[config.mk]
export PLATFORM = ihp-sg13g2
export DESIGN_NAME = ps2_host_tx
export DESIGN_NICKNAME = d
export VERILOG_FILES = /design/src/rtl/ps2_pkg.sv /design/src/rtl/ps2_line_filter.sv /design/src/rtl/ps2_host_tx.sv
export SDC_FILE = /design/constraint.sdc
export NUM_CORES = 1
export LEC_CHECK = 0
export BUFFER_PORTS_ARGS = -buffer_cell sg13g2_buf_4
export CELL_PAD_IN_SITES_DETAIL_PLACEMENT = 1
export CELL_PAD_IN_SITES_GLOBAL_PLACEMENT = 2
export CORE_MARGIN = 20
export CORE_UTILIZATION = 30
export CTS_BUF_LIST = sg13g2_buf_4 sg13g2_buf_8 sg13g2_buf_16
export CTS_CLUSTER_DIAMETER = 50
export DETAILED_ROUTE_END_ITERATION = 7
export HOLD_SLACK_MARGIN = 0.15
export PLACE_DENSITY_LB_ADDON = 0.12
export SETUP_SLACK_MARGIN = 0.5
export SYNTH_ARGS = -nofsm -noshare
export SYNTH_HDL_FRONTEND = slang
export SYNTH_SLANG_ARGS = --single-unit
export TNS_END_PERCENT = 30
[constraint.sdc]
create_clock -name clock -period 2.1 [get_ports clock]
set_clock_uncertainty 0.1 [all_clocks]
set_input_delay 0.105 -clock clock [delete_from_list [all_inputs] [get_ports clock]]
set_output_delay 0.105 -clock clock [all_outputs]
set_load 0.01 [all_outputs]
[src/rtl/ps2_pkg.sv]
// Shared types and constants for the PS/2 host transmitter and its line conditioning.
package ps2_pkg;

  typedef enum logic [2:0] {
    StIdle,
    StInhibit,
    StReq,
    StWaitDev,
    StData,
    StStop,
    StAck,
    StWaitIdle
  } ps2_state_e;

  localparam logic [1:0] ERR_NONE  = 2'b00;
  localparam logic [1:0] ERR_NOCLK = 2'b01;
  localparam logic [1:0] ERR_FRAME = 2'b10;
  localparam logic [1:0] ERR_NOACK = 2'b11;

  localparam logic [7:0] CMD_SET_LEDS = 8'hED;
  localparam logic [7:0] CMD_RESET    = 8'hFF;
  localparam logic [7:0] CMD_ENABLE   = 8'hF4;

  // PS/2 frames carry odd parity over the eight data bits.
  function automatic logic odd_parity(input logic [7:0] d);
    return ~^d;
  endfunction

endpackage

[src/rtl/ps2_line_filter.sv]
// Two-flop synchronizer plus a level filter for a PS/2 line; reports the filtered
// level and a one-cycle pulse when the filtered level falls.
module ps2_line_filter #(
  parameter int unsigned FILTER_LEN = 8
) (
  input  logic clock,
  input  logic reset,
  input  logic line,
  output logic level,
  output logic fall
);

  localparam int unsigned CW = $clog2(FILTER_LEN) + 1;

  logic [1:0]    sync_q;
  logic [CW-1:0] cnt_q, cnt_d;
  logic          level_q, level_d;
  logic          fall_q;

  // Bring the asynchronous line into the clock domain; idle PS/2 lines are high.
  always_ff @(posedge clock or posedge reset) begin
    if (reset) begin
      sync_q <= 2'b11;
    end else begin
      sync_q <= {sync_q[0], line};
    end
  end

  // Accept a new level only after FILTER_LEN consecutive samples disagree with the current one.
  always_comb begin
    cnt_d   = '0;
    level_d = level_q;
    if (sync_q[1] != level_q) begin
      if (cnt_q == CW'(FILTER_LEN - 1)) begin
        level_d = sync_q[1];
      end else begin
        cnt_d = cnt_q + 1'b1;
      end
    end
  end

  // Filter state and the registered falling-edge pulse.
  always_ff @(posedge clock or posedge reset) begin
    if (reset) begin
      cnt_q   <= '0;
      level_q <= 1'b1;
      fall_q  <= 1'b0;
    end else begin
      cnt_q   <= cnt_d;
      level_q <= level_d;
      fall_q  <= level_q & ~level_d;
    end
  end

  assign level = level_q;
  assign fall  = fall_q;

endmodule

[src/rtl/ps2_host_tx.sv]
// Host-to-device PS/2 transmitter: inhibits the bus, issues a request-to-send and
// shifts a command byte out on device-generated clock falls, then checks the ack.
module ps2_host_tx
  import ps2_pkg::*;
#(
  parameter int unsigned INHIBIT_CYCLES = 5000,
  parameter int unsigned START_TIMEOUT  = 750000,
  parameter int unsigned FRAME_TIMEOUT  = 100000,
  parameter int unsigned FILTER_LEN     = 8
) (
  input  logic       clock,
  input  logic       reset,
  input  logic [7:0] tx_data,
  input  logic       tx_valid,
  output logic       tx_ready,
  output logic       tx_done,
  output logic       tx_error,
  output logic [1:0] err_code,
  input  logic       ps2_clk_in,
  input  logic       ps2_data_in,
  output logic       ps2_clk_oe,
  output logic       ps2_data_oe
);

  localparam int unsigned IW = $clog2(INHIBIT_CYCLES) + 1;
  localparam int unsigned SW = $clog2(START_TIMEOUT) + 1;
  localparam int unsigned FW = $clog2(FRAME_TIMEOUT) + 1;

  ps2_state_e    state_q, state_d;
  logic [IW-1:0] inh_cnt_q;
  logic [SW-1:0] start_cnt_q;
  logic [FW-1:0] frame_cnt_q;
  logic [3:0]    bit_cnt_q;
  logic [7:0]    shift_q;
  logic          parity_q;
  logic          drv_q;      // pull-low value for the data line while a bit is on the wire
  logic [1:0]    err_q;
  logic [1:0]    data_sync_q;
  logic          clk_level, clk_fall;
  logic          accept, inh_done, start_expired, frame_expired, frame_state;
  logic [1:0]    fail_code;

  ps2_line_filter #(
    .FILTER_LEN(FILTER_LEN)
  ) u_clk_filter (
    .clock(clock),
    .reset(reset),
    .line (ps2_clk_in),
    .level(clk_level),
    .fall (clk_fall)
  );

  // Data line is only sampled at clock falls, so a plain synchronizer suffices.
  always_ff @(posedge clock or posedge reset) begin
    if (reset) begin
      data_sync_q <= 2'b11;
    end else begin
      data_sync_q <= {data_sync_q[0], ps2_data_in};
    end
  end

  assign accept        = tx_valid && (state_q == StIdle);
  assign inh_done      = (inh_cnt_q == IW'(INHIBIT_CYCLES - 1));
  assign start_expired = (start_cnt_q == SW'(START_TIMEOUT));
  assign frame_expired = (frame_cnt_q == FW'(FRAME_TIMEOUT));
  assign frame_state   = (state_q == StData) || (state_q == StStop) ||
                         (state_q == StAck) || (state_q == StWaitIdle);

  // State register.
  always_ff @(posedge clock or posedge reset) begin
    if (reset) begin
      state_q <= StIdle;
    end else begin
      state_q <= state_d;
    end
  end

  // Next-state logic; a timeout takes priority over a coincident clock fall.
  always_comb begin
    state_d = state_q;
    unique case (state_q)
      StIdle:     if (accept) state_d = StInhibit;
      StInhibit:  if (inh_done) state_d = StReq;
      StReq:      state_d = StWaitDev;
      StWaitDev: begin
        if (start_expired) state_d = StIdle;
        else if (clk_fall) state_d = StData;
      end
      StData: begin
        if (frame_expired) state_d = StIdle;
        else if (clk_fall && (bit_cnt_q == 4'd8)) state_d = StStop;
      end
      StStop: begin
        if (frame_expired) state_d = StIdle;
        else if (clk_fall) state_d = StAck;
      end
      StAck: begin
        if (frame_expired) state_d = StIdle;
        else if (clk_fall) state_d = data_sync_q[1] ? StIdle : StWaitIdle;
      end
      StWaitIdle: begin
        if (frame_expired || (clk_level && data_sync_q[1])) state_d = StIdle;
      end
      default:    state_d = StIdle;
    endcase
  end

  // Line enables, handshake and completion pulses; a failing cycle already releases both lines.
  always_comb begin
    tx_ready    = (state_q == StIdle);
    tx_done     = 1'b0;
    tx_error    = 1'b0;
    fail_code   = ERR_NONE;
    ps2_clk_oe  = 1'b0;
    ps2_data_oe = 1'b0;
    unique case (state_q)
      StInhibit: ps2_clk_oe = 1'b1;
      StReq: begin
        ps2_clk_oe  = 1'b1;
        ps2_data_oe = 1'b1;
      end
      StWaitDev: begin
        ps2_data_oe = 1'b1;
        tx_error    = start_expired;
        fail_code   = ERR_NOCLK;
      end
      StData, StStop: begin
        ps2_data_oe = drv_q;
        tx_error    = frame_expired;
        fail_code   = ERR_FRAME;
      end
      StAck: begin
        tx_error  = frame_expired || (clk_fall && data_sync_q[1]);
        fail_code = frame_expired ? ERR_FRAME : ERR_NOACK;
      end
      StWaitIdle: begin
        tx_error  = frame_expired;
        tx_done   = !frame_expired && clk_level && data_sync_q[1];
        fail_code = ERR_FRAME;
      end
      default: ;
    endcase
    if (tx_error) begin
      ps2_clk_oe  = 1'b0;
      ps2_data_oe = 1'b0;
    end
  end

  // Phase counters; each restarts whenever its phase is entered.
  always_ff @(posedge clock or posedge reset) begin
    if (reset) begin
      inh_cnt_q   <= '0;
      start_cnt_q <= '0;
      frame_cnt_q <= '0;
    end else begin
      inh_cnt_q   <= (state_q == StInhibit) ? inh_cnt_q + 1'b1 : '0;
      start_cnt_q <= (state_q == StWaitDev) ? start_cnt_q + 1'b1 : '0;
      if (state_q == StWaitDev) begin
        frame_cnt_q <= '0;
      end else if (frame_state) begin
        frame_cnt_q <= frame_cnt_q + 1'b1;
      end
    end
  end

  // Byte capture, bit sequencing on clock falls and the sticky error code.
  always_ff @(posedge clock or posedge reset) begin
    if (reset) begin
      shift_q   <= '0;
      parity_q  <= 1'b0;
      drv_q     <= 1'b0;
      bit_cnt_q <= '0;
      err_q     <= ERR_NONE;
    end else begin
      if (accept) begin
        shift_q   <= tx_data;
        parity_q  <= odd_parity(tx_data);
        bit_cnt_q <= '0;
        err_q     <= ERR_NONE;
      end
      if (clk_fall && !tx_error) begin
        if ((state_q == StWaitDev) || ((state_q == StData) && (bit_cnt_q != 4'd8))) begin
          drv_q     <= ~shift_q[0];
          shift_q   <= {1'b0, shift_q[7:1]};
          bit_cnt_q <= bit_cnt_q + 1'b1;
        end else if (state_q == StData) begin
          drv_q     <= ~parity_q;
          bit_cnt_q <= 4'd9;
        end else if (state_q == StStop) begin
          drv_q     <= 1'b0;
          bit_cnt_q <= 4'd10;
        end else if (state_q == StAck) begin
          bit_cnt_q <= 4'd11;
        end
      end
      if (tx_error) begin
        err_q <= fail_code;
      end
    end
  end

  assign err_code = err_q;

endmodule

### Word level (Yosys, flattened, before mapping)

Cells that the tools add are included.

* equal/unequal tests: 21
* add/sub/neg operators: 5
* shift-type cells: 0
* div/mod/pow operators: 0
* bitwise logic cells: 4
* mux-type cells: 43
* reductions and logical operators: 27
* $lt $le $gt $ge: 0
* $mul: 0

Operator list (count)
* $mux 18: 2
* $mux 3: 12
* $mux 4: 8
* $mux 8: 3
* $pmux 3 s8: 1
* $add 21x1->21 const B: 1
* $eq 21x20->1 const B: 1
* $mux 21: 1
* $add 18x1->18 const B: 1
* $eq 18x17->1 const B: 1
* $add 14x1->14 const B: 1
* $eq 14x13->1 const B: 1
* $mux 14: 1
* $eq 3x3->1 const B: 4
* $ne 3x2->1 const B: 4
* $mux 1: 10
* $add 4x1->4 const B: 2
* $logic_and 1x1->1: 8
* $reduce_xnor 8->1: 1
* $reduce_and 7->1: 1
* $eq 3x2->1 const B: 2
* $logic_or 1x1->1: 6
* $pmux 2 s3: 1
* $reduce_or 2->1: 3
* 18 further kinds: 24

* bits in writable memories: 0
* ROM bits: 0
* output and inout port bits: 7
* latch bits: 0
* register bits: 82
* memories kept: 0
* logic and storage cells: 114

### Longest topological paths before layout

* depth in word-level cells: 8
* gate-level depth with buffers: 8
* depth with buffers taken out: 6

### By module

From an unflattened synthesis, not the netlist that was laid out.

* cell total of the unflattened synthesis: 503
* area total of the unflattened synthesis: 8100.8 µm²

Modules (own cells, without submodules)
* ps2_host_tx: instances 1, cells an instance 479, seq. area each 3625.2 µm², area an instance 7554.7 µm²
* ps2_line_filter: instances 1, cells an instance 24, seq. area each 391.9 µm², area an instance 546.1 µm²

### Least setup slack after synthesis

OpenSTA, ideal clock, no wires.

* path kind: reg-to-reg
* start point: reg frame_cnt_q[1]
* end point: reg frame_cnt_q[17]
* path slack: 0.561 ns
* stages on the path, launching flop included: 9
* setup time: 0.122 ns
* path buffers: 2
* data required time: 1.878 ns
* arrival: 1.317 ns
* path through: dfrbpq_1 > buf_8 > nand4_1 > nor4_2 > and3_1 > buf_8 > nand4_1 > nor2_2 > mux2_1

* word-level cells in the longest chain between the ends: 3

Ends and longest elaborated chain
* start: declaration: line ps2_host_tx.sv:32 `logic [FW-1:0] frame_cnt_q;`
* start signal: assignment: line ps2_host_tx.sv:161 `frame_cnt_q <= frame_cnt_q + 1'b1;`
* $add 18x1->18: line ps2_host_tx.sv:161
* $mux 18: line ps2_host_tx.sv:160 `end else if (frame_state) begin`
* $mux 18: line ps2_host_tx.sv:158 `if (state_q == StWaitDev) begin`

No other way between the ends. The select of a mux whose other input is x is not followed.
A chain may end at the register's enable or synchronous reset.

### Worst setup path in the final report

* start point: reg frame_cnt_q[15]
* end point: reg shift_q[2]

* word-level cells in the longest chain between the ends: 6

Ends and longest elaborated chain
* $eq 18x17->1 *: line ps2_host_tx.sv:65 `assign frame_expired = (frame_cnt_q == FW'(FRAME_TIMEOUT));`
* $logic_or 1x1->1: line ps2_host_tx.sv:133 `tx_error = frame_expired || (clk_fall && data_sync_q[1]);`
* $pmux 1 s3 *: line ps2_host_tx.sv:116 `unique case (state_q)`
* $logic_not 1->1 *: line ps2_host_tx.sv:181 `if (clk_fall && !tx_error) begin`
* $logic_and 1x1->1 *: line ps2_host_tx.sv:181
* $mux 8 *: line ps2_host_tx.sv:181
* end signal: assignment: line ps2_host_tx.sv:176 `shift_q <= tx_data;`
* end signal: assignment: line ps2_host_tx.sv:184 `shift_q <= {1'b0, shift_q[7:1]};`
* end: declaration: line ps2_host_tx.sv:34 `logic [7:0] shift_q;`

Mark *: on every way between the ends. The rest lies on a longest branch, timed or not.

==> impl_metrics.tcl <==
set metrics [dict create \
    status "finished with violations" \
    violations "max-fanout violations" \
    avgSynthCellArea_um2 16.8 \
    clk_latency_ns 0.30 \
    cap_viol_max_count 0 \
    drv_fanout 1 \
    ys.flop_type "dfrbpq_1" \
    fin_nets 552 \
    crit_type "register to register" \
    register_area_mm2 0.00404 \
    die_h_um 201 \
    grt-ovfl-total 0 \
    critPathSlowestCell "or2_1" \
    fin_crit_ns 1.60 \
    grt_pass1_vias 3767 \
    reg2reg_depth 7 \
    worst_setup_path_start_kind "register" \
    yosysWarnings 1 \
    path_buf_inv 1 \
    drc 0 \
    port_buffers 19 \
    p_per_area_mw_per_mm2 556 \
    synth_most_common_cell "dfrbpq_1" \
    cts_buffers 17 \
    final-max-slew-violation-count 0 \
    die-area_mm2 0.0404 \
    initial_core_util 0.312 \
    power.leakage_nw 986 \
    slew_headroom 0.861 \
    cp_slowest_stage_delay_ns 0.24 \
    multi_input_area_mm2 0.00342 \
    cp-end-kind "register" \
    ys_types 33 \
    fillers 1706 \
    path_clk_slew_ns 0.03 \
    critPathMaxFanout 7 \
    num_vias 3359 \
    diodes 0 \
    grt_pass1_wl_um 23300 \
    holdPathStages 1 \
    cts_sinks 82 \
    finalHoldViolCount 0 \
    fmax_mhz 626 \
    worstPathCellList "nand4_1 -> nor4_1 -> buf_1 -> a21o_1 -> a221oi_1 -> or2_1 -> o21ai_1" \
    coreArea_mm2 0.0249 \
    max_slew.worst_pin.slew_ns 0.347 \
    netlist_instances 462 \
    utilization 0.374 \
    rsz0062_at_grt "yes" \
    synthesis.area_mm2 0.00777 \
    antenna_left 0 \
    fin_crit_sh 0.761 \
    min_path_type "register to register" \
    yosysTopAreaCell "dfrbpq_1" \
    first_iter_violations 156 \
    drt-pass1-iter-count 4 \
    dieWidth_um 201 \
    cp.depth 7 \
    synth_top_area_frac 0.517 \
    htreeDepth 4 \
    routabilityCongestion 0.458 \
    synthTopCellsByCount "82 x dfrbpq_1, 56 x nor2_1, 44 x nand2_1" \
    tapCellCount 0 \
    vdd.ir_drop.worst_v 0.00726 \
    tritoncts "done" \
    std_cell_rows 41 \
    drt-total-wl_um 14400 \
    dp_hpwl_um 10500 \
    ys_ff_latch 82 \
    drive_gt1_frac 0.125 \
    setup_viol 0 \
    wl_per_cell_um 26.2 \
    cp_top_family "simple AND/OR/NAND/NOR gates" \
    required_ns 2.17 \
    cts_root_buf "buf_8" \
    antenna_found_initial 0 \
    synth_area_leaders "dfrbpq_1 52%, nor2_1 5.2%, xor2_1 4.9%, nand2_1 4.1%, o21ai_1 4.1%" \
    via_per_inst 6.10 \
    r2r_slack_ns 0.50 \
    clockBufferDepth 2 \
    grtUsageTotal 0.0513 \
    seq_area_frac_synth 0.517 \
    tns_ns 0 \
    area_growth_syn_to_layout_pct 19.8 \
    io_pins 20 \
    grt_max_degree 17 \
    syn_nets 475 \
    cp_data_arrival_time_ns 1.66 \
]
## metrics by stage
step | instances | hold slack (ns) | setup WS (ns) | instance area (um2) | total power, W
6_report | 551 | 0.182 | 0.502 | 9310 | 0.00518
5_1_grt | 551 | 0.175 | 0.384 | 9310 | 0.00542
4_1_cts | 543 | 0.181 | 0.486 | 9180 | 0.00522
3_5_place_dp | 486 | 0.0871 | 0.398 | 8000 | 0.00345
3_3_place_gp | 486 | 0.0862 | 0.394 | 8000 | 0.00344
2_1_floorplan | 462 | 0.0558 | 0.561 | 7780 | 0.00322
## placed cells by master (no fill, tap or decap), types with 11 or more instances in the layout
master / instances
xnor2_1: 21
nand3_1: 33
buf_1: 47
dfrbpq_1: 72
nand4_1: 11
xor2_1: 26
dlygate4sd3_1: 14
a21oi_1: 11
buf_16: 16
nand2_1: 44
buf_4: 18
inv_1: 41
o21ai_1: 35
nor2_1: 55
and2_1: 12
## flip-flops by register name, summed over array words and instances (netlist names)
name,flops
bit_cnt_q,4
data_sync_q,2
drv_q,1
err_code,2
frame_cnt_q,18
inh_cnt_q,14
parity_q,1
shift_q,8
start_cnt_q,21
state_q,3
u_clk_filter.cnt_q,4
u_clk_filter.fall,1
u_clk_filter.level,1
u_clk_filter.sync_q,2
## path summary, 6_finish.rpt
path,start,to
max,frame_cnt_q[15],shift_q[2]
min,u_clk_filter.cnt_q[3],u_clk_filter.fall
max reg2reg,frame_cnt_q[15],shift_q[2]
min reg2reg,u_clk_filter.cnt_q[3],u_clk_filter.fall
max in group asynchronous,reset,start_cnt_q[18]
min in group asynchronous,reset,inh_cnt_q[12]
## report_power, final
part / total (W) / internal, W / switching, W
sequential: 0.00259 / 0.00244 / 0.000151
combinational: 0.000881 / 0.000376 / 0.000505
clock: 0.00170 / 0.00116 / 0.000540
## cell families after synthesis
group / synth area share
XOR/XNOR: 0.0878
flip-flops: 0.517
AO/OA/AOI/OAI: 0.0795
AND/OR/NAND/NOR: 0.240
buffers and inverters: 0.0548
multiplexers: 0.0215
## final cells by class
| class | instances | share of cell area |
|---|---|---|
| timing repair buffer | 83 | 0.0947 |
| sequential | 82 | 0.433 |
| multi-input combinational | 327 | 0.367 |
| clock inverter | 14 | 0.00818 |
| inverter | 28 | 0.0166 |
| clock buffer | 17 | 0.0805 |
## timing repair
action / CTS / global route
endpoints found under the hold margin: 26 / 0
pin swaps: 8 / 11
setup endpoints to repair: 16 / 20
hold buffers: 14 / 0
gates resized for setup: 8 / 15
setup buffers: 12 / 8
## routing by layer
layer / vias to the layer above / GRT usage / wire, um
Metal5: - / 0 / 0
Metal4: 0 / 0 / 30
Metal1: 1797 / - / -
Metal3: 12 / 0.0849 / 6650
Metal2: 1550 / 0.124 / 7760
## worst reg2reg max path, delay by kind of cell (launching register included)
family	cells	stage delay, ns
and+or+nand+nor	3	0.61
buffers and inverters	1	0.16
AOI/OAI and AO/OA	3	0.39
DFF	1	0.22
No activity file was read; power rests on OpenSTA's default activity.
